## config.mk

```make
export PLATFORM = asap7
export DESIGN_NAME = spe_accum_engine
export DESIGN_NICKNAME = d
export VERILOG_FILES = /design/src/rtl/spe_accum_engine.sv
export SDC_FILE = /design/constraint.sdc
export NUM_CORES = 1
export LEC_CHECK = 0
export ABC_CLOCK_PERIOD_IN_PS = 710
export BUFFER_PORTS_ARGS = -buffer_cell BUFx2_ASAP7_75t_R
export CAP_MARGIN = 40
export CELL_PAD_IN_SITES_DETAIL_PLACEMENT = 0
export CELL_PAD_IN_SITES_GLOBAL_PLACEMENT = 1
export CORE_AREA = 0.5 0.5 27.3 27.5
export CORNER = BC
export DETAILED_ROUTE_END_ITERATION = 8
export DIE_AREA = 0 0 27.8 28
export GPL_ROUTABILITY_DRIVEN = 1
export PLACE_DENSITY_LB_ADDON = 0.1
export SETUP_SLACK_MARGIN = 2.0
export SLEW_MARGIN = 10
export SYNTH_ARGS = -nofsm -noshare
export SYNTH_HDL_FRONTEND = slang
export SYNTH_SLANG_ARGS = --single-unit
```

## constraint.sdc

```tcl
# times in ps, capacitances in fF
create_clock -name clk -period 710 [get_ports clk]
set_input_delay 142 -clock clk [delete_from_list [all_inputs] [get_ports clk]]
set_output_delay 142 -clock clk [all_outputs]
set_load 5 [all_outputs]
```

## src/rtl/spe_accum_engine.sv

```systemverilog
// spe_accum_engine: per-channel partial-sum FIFOs feeding a neuron accumulate/threshold engine.
// Ports:
//   clk, rst_n                       clock, asynchronous active-low reset
//   in_valid/in_ready, in_ch, in_data partial-sum input handshake (one FIFO per channel)
//   ts_done                           pulse ending the first timestep (previous potential then fetched)
//   prev_req_valid/prev_req_ready     request for the neuron's previous potential
//   prev_rsp_valid/prev_rsp_data      previous-potential response, consumed only while waiting
//   out_valid/out_ready               result handshake
//   out_potential/out_spike           residual potential and spike flag
// Build option: define SPE_LEAK_EN to subtract LEAK (floored at zero) before the threshold test.
module spe_accum_engine #(
    parameter int NUM_CH     = 5,
    parameter int SUM_WIDTH  = 13,
    parameter int FIFO_DEPTH = 6,
    parameter int THRESHOLD  = 64,
    parameter int LEAK       = 1
) (
    input  logic                      clk,
    input  logic                      rst_n,
    input  logic                      in_valid,
    output logic                      in_ready,
    input  logic [$clog2(NUM_CH)-1:0] in_ch,
    input  logic [SUM_WIDTH-1:0]      in_data,
    input  logic                      ts_done,
    output logic                      prev_req_valid,
    input  logic                      prev_req_ready,
    input  logic                      prev_rsp_valid,
    input  logic [SUM_WIDTH-1:0]      prev_rsp_data,
    output logic                      out_valid,
    input  logic                      out_ready,
    output logic [SUM_WIDTH-1:0]      out_potential,
    output logic                      out_spike
);
    localparam int CW = $clog2(NUM_CH);
    localparam int AW = SUM_WIDTH + CW;
    localparam int PW = (FIFO_DEPTH > 1) ? $clog2(FIFO_DEPTH) : 1;
    localparam int NW = $clog2(FIFO_DEPTH + 1);
    localparam logic [AW:0] SAT = {{(AW + 1 - SUM_WIDTH){1'b0}}, {SUM_WIDTH{1'b1}}};

    if (THRESHOLD >= 2 ** SUM_WIDTH || THRESHOLD < 0 || LEAK < 0) begin : g_param_chk
        $error("spe_accum_engine: THRESHOLD/LEAK out of range");
    end

    typedef enum logic [2:0] {IDLE, POP, REQ, WAIT, COMPUTE, SEND} state_e;
    state_e state_q, state_d;

    logic [SUM_WIDTH-1:0] head [NUM_CH];
    logic [NUM_CH-1:0]    full, non_empty;
    logic                 pop, ch_ok;
    logic [AW-1:0]        sum_q, sum_d;
    logic [SUM_WIDTH-1:0] prev_q, pot_q, pot_d;
    logic                 spike_q, spike_d, first_ts_q;
    logic [AW:0]          raw, lk, p;

    assign pop   = state_q == POP;
    assign ch_ok = int'(in_ch) < NUM_CH;
    // A full FIFO still accepts when it is being popped in the same cycle.
    assign in_ready = rst_n && ch_ok && (!full[in_ch] || pop);

    for (genvar c = 0; c < NUM_CH; c++) begin : g_ch
        logic [SUM_WIDTH-1:0] mem_q [FIFO_DEPTH];
        logic [PW-1:0]        wp_q, rp_q;
        logic [NW-1:0]        cnt_q;
        logic                 push;
        assign push         = in_valid && in_ready && (in_ch == CW'(c));
        assign head[c]      = mem_q[rp_q];
        assign full[c]      = cnt_q == NW'(FIFO_DEPTH);
        assign non_empty[c] = cnt_q != '0;
        always_ff @(posedge clk) begin
            if (push) mem_q[wp_q] <= in_data;
        end
        always_ff @(posedge clk or negedge rst_n) begin
            if (!rst_n) begin
                wp_q  <= '0;
                rp_q  <= '0;
                cnt_q <= '0;
            end else begin
                if (push) wp_q <= (wp_q == PW'(FIFO_DEPTH - 1)) ? '0 : wp_q + PW'(1);
                if (pop) rp_q <= (rp_q == PW'(FIFO_DEPTH - 1)) ? '0 : rp_q + PW'(1);
                cnt_q <= cnt_q + NW'(push) - NW'(pop);
            end
        end
    end

    always_comb begin
        sum_d = '0;
        for (int i = 0; i < NUM_CH; i++) sum_d = sum_d + AW'(head[i]);
    end

    always_comb begin
        raw = (AW + 1)'(prev_q) + (AW + 1)'(sum_q);
`ifdef SPE_LEAK_EN
        lk = (raw > (AW + 1)'(LEAK)) ? raw - (AW + 1)'(LEAK) : '0;
`else
        lk = raw;
`endif
        p       = (lk > SAT) ? SAT : lk;
        spike_d = p > (AW + 1)'(THRESHOLD);
        pot_d   = SUM_WIDTH'(spike_d ? p - (AW + 1)'(THRESHOLD) : p);
    end

    always_comb begin
        state_d        = state_q;
        prev_req_valid = 1'b0;
        out_valid      = 1'b0;
        case (state_q)
            IDLE:    state_d = &non_empty ? POP : IDLE;
            POP:     state_d = first_ts_q ? COMPUTE : REQ;
            REQ: begin
                prev_req_valid = 1'b1;
                state_d        = prev_req_ready ? WAIT : REQ;
            end
            WAIT:    state_d = prev_rsp_valid ? COMPUTE : WAIT;
            COMPUTE: state_d = SEND;
            SEND: begin
                out_valid = 1'b1;
                state_d   = out_ready ? IDLE : SEND;
            end
            default: state_d = IDLE;
        endcase
    end

    always_ff @(posedge clk or negedge rst_n) begin
        if (!rst_n) begin
            state_q    <= IDLE;
            first_ts_q <= 1'b1;
            sum_q      <= '0;
            prev_q     <= '0;
            pot_q      <= '0;
            spike_q    <= 1'b0;
        end else begin
            state_q <= state_d;
            if (ts_done) first_ts_q <= 1'b0;
            if (pop) begin
                sum_q <= sum_d;
                if (first_ts_q) prev_q <= '0;
            end
            if (state_q == WAIT && prev_rsp_valid) prev_q <= prev_rsp_data;
            if (state_q == COMPUTE) begin
                pot_q   <= pot_d;
                spike_q <= spike_d;
            end
        end
    end

    assign out_potential = pot_q;
    assign out_spike     = spike_q;
endmodule

```

==> impl_results.md, run 1 <==
* Outcome: completed
* # resized after CTS at 0
* Area growth syn-to-layout at 3.78%
* Async set-reset flop share out of synthesis at 19.1%
* Slew margin rel. at 36.3%
* # diodes at 0
* Worst Hold Path Cells at 1
* Fmax at 1.62 GHz
* Starting DRT DRC Count at 502
* Layout net count at 2878
* Synth Cell Area at 364 sq um
* Worst Hold Class: reg2reg
* Starting Density at 50.9%
* Share of cells above drive strength 1 at 24.8%
* Hold_buf cts at 0
* Layout Skew at 10.8 ps
* # clock sinks at 482
* GPL Wtd Cong at 0.567
* Slew at the pin closest to its max-slew limit at 204 ps
* Vias in the first global route at 20021
* R2R depth at 17
* H-tree depth at 1
* Die Ht at 28 um
* GRT Util Overall at 11.3%
* Setup_tns at 0 ps
* Worst-Skew Late Latency at 81 ps
* FP Rows at 99
* Syn avg cell area at 0.130 sq um
* Hold Vio Cnt, Final at 0
* DR WL/cell at 2.44 um
* Max Cap Viol at 0
* Startpoint Class: flop
* Setup Viol. Count Final at 0
* Synth Register Bits at 482
* Global-route wire length before repair at 11.3 mm
* Clock buffer depth at 3
* Fin crit share at 86.8%
* Sequential fraction of the synthesis area at 40.9%
* Pin count of the biggest net entering global routing at 48
* Crit path max fanout at 47
* Cells after Synth at 2806
* # fillers at 3728
* I/O Buffers at 52
* CP required at 769 ps
* Worst-path clk slew at 17 ps
* TritonCTS clock tree: built
* Ys Warns at 1
* Die ar. at 778 sq um
* DR pass1 iterations at 4
* DIE WIDTH at 27.8 um
* Via density at 7.56
* Final ANT Viol Nets at 0
* Setup Buffers After CTS at 0
* DP Wirelength at 5.06 mm
* Pins Over Slew Limit at 0
* Core area at 714 sq um
* CTS root buffer: BUFx8
* Final wirelength at 7.47 mm
* Unique masters post-synth at 51
* CP endpoint kind: flop
* CP arrival at 676 ps
* Crit path time final at 617 ps
* IO Pins at 53
* CTS buffer count at 26
* Synth Flop Type: DFFHQNx1
* Crit path kind: reg2reg
* Detailed-route via count at 23166
* RSZ-0062 raised after global routing: false
* GRT overflow at 0
* DRC at 0
## worst max-delay path, cell delays in order, from the launching register on
cell         delay [ps]
DFFASRHQNx1          65
BUFx3                49
NOR2x1               20
AO21x1               19
AO21x1               17
AO21x1               24
FAx1                 34
INVx1                15
FAx1                 31
INVx1                15
FAx1                115
OR5x1                51
AO32x1               22
AND3x1               18
MAJx2                22
MAJx2                20
XOR2x2               24
AO21x1               13
## final timing paths
check,startpoint,end,slack [ps]
setup reg to reg,g_ch[3].rp_q[1],sum_q[13],93
min in group asynchronous,rst_n,out_potential[6],77
max in group asynchronous,rst_n,g_ch[1].rp_q[2],515
hold / removal,out_potential[8],out_potential[8],39
setup / recovery,g_ch[3].rp_q[1],sum_q[13],93
hold reg to reg,out_potential[8],out_potential[8],39
## area by class of cell
| cell class | instances | area (sq um) | area share, % |
|---|---|---|---|
| clock buffers | 37 | 9.90 | 2.62 |
| clock inverters | 11 | 1.59 | 0.421 |
| flip-flops and latches | 482 | 149 | 39.4 |
| inverters | 319 | 14.0 | 3.71 |
| repair buffers | 91 | 10.1 | 2.67 |
| tie cells | 92 | 4.02 | 1.07 |
| well taps | 248 | 7.23 | 1.92 |
| multi-input cells | 1786 | 182 | 48.2 |
## state kept, by name, summed over array words and instances, names as in the netlist
register / flops
sum_q: 16
g_ch.mem_q: 390
out_potential: 13
out_spike: 1
prev_q: 13
first_ts_q: 1
state_q: 3
g_ch.rp_q: 15
g_ch.wp_q: 15
g_ch.cnt_q: 15
## cell usage after synthesis, drive strengths merged (2+ instances only)
master	number	area, sq um
AND2	47	4.17
AND3	36	3.19
AND4	19	1.98
AND5	7	1.52
AO21	419	37.0
AO211	2	0.467
AO22	15	1.97
AO221	2	0.292
AO31	2	0.467
AO32	4	0.467
AO33	2	0.292
AOI21	16	1.87
AOI211	3	0.525
AOI22	2	0.292
BUF	218	19.1
DFFASRHQN	92	34.9
DFFHQN	390	114
FA	44	8.98
INV	319	14.0
MAJ	19	2.49
NAND2	331	29.0
NAND3	3	0.481
NOR2	275	24.1
OA21	190	19.4
OA211	141	16.4
OA22	8	1.17
OA221	2	0.467
OAI21	36	4.20
OAI22	3	0.437
OR2	31	2.71
OR3	27	2.36
OR4	13	1.33
OR5	4	0.467
XNOR2	56	8.98
XOR2	24	3.86
## through the flow
stage / cells / utilization (%) / hold slack, ps / cell area, sq um / setup slack, ps
after floorplan: 2897 / - / 37.2 / 368 / 143
after global routing: 3066 / 52.8 / 40.0 / 377 / 75.1
after detailed placement: 3008 / 50.9 / 39.3 / 363 / 103
after CTS: 3056 / 52.5 / 39.4 / 375 / 99.1
final: 3066 / 52.8 / 39.4 / 377 / 93.4
after global placement: 2998 / 50.5 / 39.0 / 361 / 110
## cells by family (layout without fill, tap and decap cells)
logic type	Yosys count	in the layout	synth area share, %
other	1	92	0.0120
DFF	482	482	40.9
AOI/OAI and AO/OA	850	850	23.7
xor gates and xnor gates	80	80	3.53
buffers and inverters	537	458	9.10
adders and majority gates	63	63	3.16
and+or+nand+nor	793	793	19.6
## cell usage in the layout, fill, tap and decap left out, types with 4 or more instances in the layout
master       Yosys  layout
AO21x1         396     396
DFFHQNx1       390     390
NAND2x1        331     331
INVx1          317     317
NOR2x1         275     275
OA21x2         190     190
OA211x2        141     141
DFFASRHQNx1     92      92
TIEHIx1          1      92
XNOR2x2         56      56
BUFx2          141      55
AND2x2          46      46
FAx1            44      44
OAI21x1         36      36
AND3x1          33      33
OR2x2           31      31
OR3x1           27      27
BUFx16f          0      24
XOR2x2          23      23
AO21x2          23      23
MAJx2           19      19
BUFx3           48      19
AND4x1          16      16
AOI21x1         16      16
AO22x1          15      15
OR4x1           13      13
BUFx12           0      11
OA22x2           8       8
BUFx12f          4       6
INVx4            1       4
OR5x1            4       4
AO32x1           4       4
AND5x2           4       4
BUFx8            0       4
INVx5            0       4
BUFx10           0       4
## per-layer routing
layer | track usage [%] | wire, um | vias to the layer above
M3 | 22.9 | 3640 | 947
M6 | 0 | 0 | 0
M4 | 1.53 | 481 | 85
M2 | 29.7 | 3240 | 13193
M1 | - | - | 8941
M7 | 0 | 0 | -
M5 | 1.21 | 107 | 0
Power of run 1 is left out: the tool's default activity adds up to more than one toggle a clock period on the data nets, which glitch-free logic cannot reach.
==> inputs of run 2 (changes only) <==
--- a/config.mk
+++ b/config.mk
@@ -10,12 +10,13 @@
 export CAP_MARGIN = 40
 export CELL_PAD_IN_SITES_DETAIL_PLACEMENT = 0
 export CELL_PAD_IN_SITES_GLOBAL_PLACEMENT = 1
-export CORE_AREA = 0.5 0.5 27.3 27.5
+export CORE_AREA = 0.5 0.5 26.1 51.8
 export CORNER = BC
 export DETAILED_ROUTE_END_ITERATION = 8
-export DIE_AREA = 0 0 27.8 28
+export DIE_AREA = 0 0 26.6 52.3
 export GPL_ROUTABILITY_DRIVEN = 1
 export PLACE_DENSITY_LB_ADDON = 0.1
+export RECOVER_POWER = 50
 export SETUP_SLACK_MARGIN = 2.0
 export SLEW_MARGIN = 10
 export SYNTH_ARGS = -nofsm -noshare
==> run 2 against run 1 <==
Flip-flop and latch count stayed put. Non-clock buffer count increased by 12. Cell area increased by 2.8%. Highest routed layer unchanged. Clock-buffer cell count up 2. Via count down 1.8%. Register-to-register slack lost 15 ps. Fmax shrank 2.3%.
==> impl_results.md, run 2 (synthesized netlist as in run 1, its figures left out) <==
* Outcome: completed (unchanged)
* Via density at 6.89 (was 7.56)
* DP Wirelength at 6.74 mm (was 5.06 mm)
* Stages on the worst setup path at 19 (was 17)
* Detailed-route via count at 22745 (was 23166)
* GPL Wtd Cong at 0.567 (about the same)
* Die Ht at 52.3 um (was 28 um)
* R2R depth at 19 (was 17)
* H-tree depth at 1 (unchanged)
* Worst Hold Class: reg2reg (unchanged)
* Crit path max fanout at 16 (was 47)
* CP arrival at 686 ps (was 676 ps)
* # diodes at 0 (unchanged)
* Most frequent cells in the layout: AO21x1, DFFHQNx1, NAND2x1, INVx1, NOR2x1 (unchanged)
* Post-route insts no fill at 3300 (was 3066)
* Fmax at 1.58 GHz (was 1.62 GHz)
* Buf/Inv on CP at 4 (was 3)
* CP required at 764 ps (was 769 ps)
* Share of cells above drive strength 1 at 24.8% (about the same)
* M2 wire length at 3.35 mm (was 3.24 mm)
* Max reg flops at 390 (unchanged)
* DR WL/cell at 2.86 um (was 2.44 um)
* Slowest cell on crit path: DFFASRHQNx1 (was FAx1)
* Starting DRT DRC Count at 483 (was 502)
* Slew at the pin closest to its max-slew limit at 195 ps (was 204 ps)
* Worst hold margin at 38.5 ps (was 39.4 ps)
* Final wirelength at 9.44 mm (was 7.47 mm)
* Setup Buffers After CTS at 0 (unchanged)
* Pin count of the biggest net entering global routing at 43 (was 48)
* Worst Hold Path Cells at 1 (unchanged)
* Delay-heaviest family, CP: adder cells (unchanged)
* GRT overflow at 0 (unchanged)
* # clock sinks at 482 (unchanged)
* DR pass1 iterations at 4 (unchanged)
* Routed length on M4 at 303 um (was 481 um)
* Largest register by flop count: g_ch.mem_q (unchanged)
* FP Rows at 189 (was 99)
* Cells after DPL at 3253 (was 3008)
* Die ar. at 0.00139 sq mm (was 778 sq um)
* Hold_buf cts at 0 (unchanged)
* Starting Density at 27.9% (was 50.9%)
* Core area at 0.00130 sq mm (was 714 sq um)
* Startpoint Class: flop (unchanged)
* GRT Util Overall at 8.09% (was 11.3%)
* RSZ-0062 raised after global routing: false (unchanged)
* Layout net count at 2889 (was 2878)
* Vias in the first global route at 20908 (was 20021)
* I/O Buffers at 52 (unchanged)
* Fin crit share at 88.9% (was 86.8%)
* Worst path max stage delay at 81 ps (was 115 ps)
* Setup_tns at 0 ps (unchanged)
* Worst-path clk slew at 15 ps (was 17 ps)
* Slew margin rel. at 39.1% (was 36.3%)
* DRC at 0 (unchanged)
* CTS root buffer: BUFx16f (was BUFx8)
* Crit path kind: reg2reg (unchanged)
* TritonCTS clock tree: built (unchanged)
* CP endpoint kind: flop (unchanged)
* Worst-Skew Late Latency at 72 ps (was 81 ps)
* Final ANT Viol Nets at 0 (unchanged)
* Crit path time final at 631 ps (was 617 ps)
* Global-route wire length before repair at 13.5 mm (was 11.3 mm)
* Top flop regs: g_ch.mem_q x390, sum_q x16 (unchanged)
* Layout Skew at 9.93 ps (was 10.8 ps)
* Pins Over Slew Limit at 0 (unchanged)
* CTS buffer count at 25 (was 26)
* Setup Viol. Count Final at 0 (unchanged)
* Clock buffer depth at 3 (unchanged)
* CP Cell Sequence: INVx1 > OA211x2 > AO21x1 > FAx1 > INVx1 > FAx1 > INVx1 > FAx1 > INVx1 > FAx1 > MAJx2 > OA221x2 > OR5x1 > AO32x1 > AND3x1 > MAJx2 > MAJx2 > XOR2x2 > AO21x1 (was BUFx3 > NOR2x1 > AO21x1 > AO21x1 > AO21x1 > FAx1 > INVx1 > FAx1 > INVx1 > FAx1 > OR5x1 > AO32x1 > AND3x1 > MAJx2 > MAJx2 > XOR2x2 > AO21x1)
* DIE WIDTH at 26.6 um (was 27.8 um)
* Hold Vio Cnt, Final at 0 (unchanged)
* Routed wl M3 at 5.62 mm (was 3.64 mm)
* Most common cell after layout, fill and taps aside: AO21x1 (unchanged)
* Area growth syn-to-layout at 6.65% (was 3.78%)
* IO Pins at 53 (unchanged)
* # resized after CTS at 0 (unchanged)
* Max Cap Viol at 0 (unchanged)
## run 2: cell count changes in the layout (fill, tap and decap cells not counted), sizes merged
| cell | change |
|---|---|
| BUF | +14 |
| CKINVDC | -1 |
| INV | -4 |
## run 2: worst paths after layout
| path | start | endpoint | slack, ps |
|---|---|---|---|
| min in group asynchronous | rst_n | out_potential[4] | 75 |
| max in group asynchronous | rst_n | g_ch[3].wp_q[1] | 501 |
| setup / recovery | g_ch[3].rp_q[2] | sum_q[13] | 79 |
| hold reg to reg | out_potential[8] | out_potential[8] | 39 |
| hold / removal | out_potential[8] | out_potential[8] | 39 |
| setup reg to reg | g_ch[3].rp_q[2] | sum_q[13] | 79 |
## run 2: cell type report
| cell class | count | area, sq um |
|---|---|---|
| clock buffer | 39 | 14.0 |
| clock inverter | 6 | 0.846 |
| fill | 6069 | 916 |
| inverter | 319 | 14.0 |
| multi-input combinational | 1786 | 181 |
| sequential | 482 | 149 |
| tap | 473 | 13.8 |
| tie | 92 | 4.02 |
| timing repair buffer | 103 | 11.5 |
## run 2: layer usage
metal | track usage, % | up-vias | part of all wire, %
M1 | - | 8960 | -
M2 | 15.9 | 13168 | 36
M3 | 20.4 | 565 | 60
M4 | 0.707 | 52 | 3.2
M5 | 1.27 | 0 | 1.7
M6 | 0 | 0 | 0
M7 | 0 | - | 0
## run 2: metrics by stage
stage	instance area [sq um]	setup WS, ps	util [%]
finish	388	78.8	29.7
global route	388	57.6	29.7
CTS	389	82.2	29.8
detailed placement	374	84.6	28.7
global placement	368	91.5	28.3
floorplan	368	143	-
Power of run 2 is left out for the same reason.
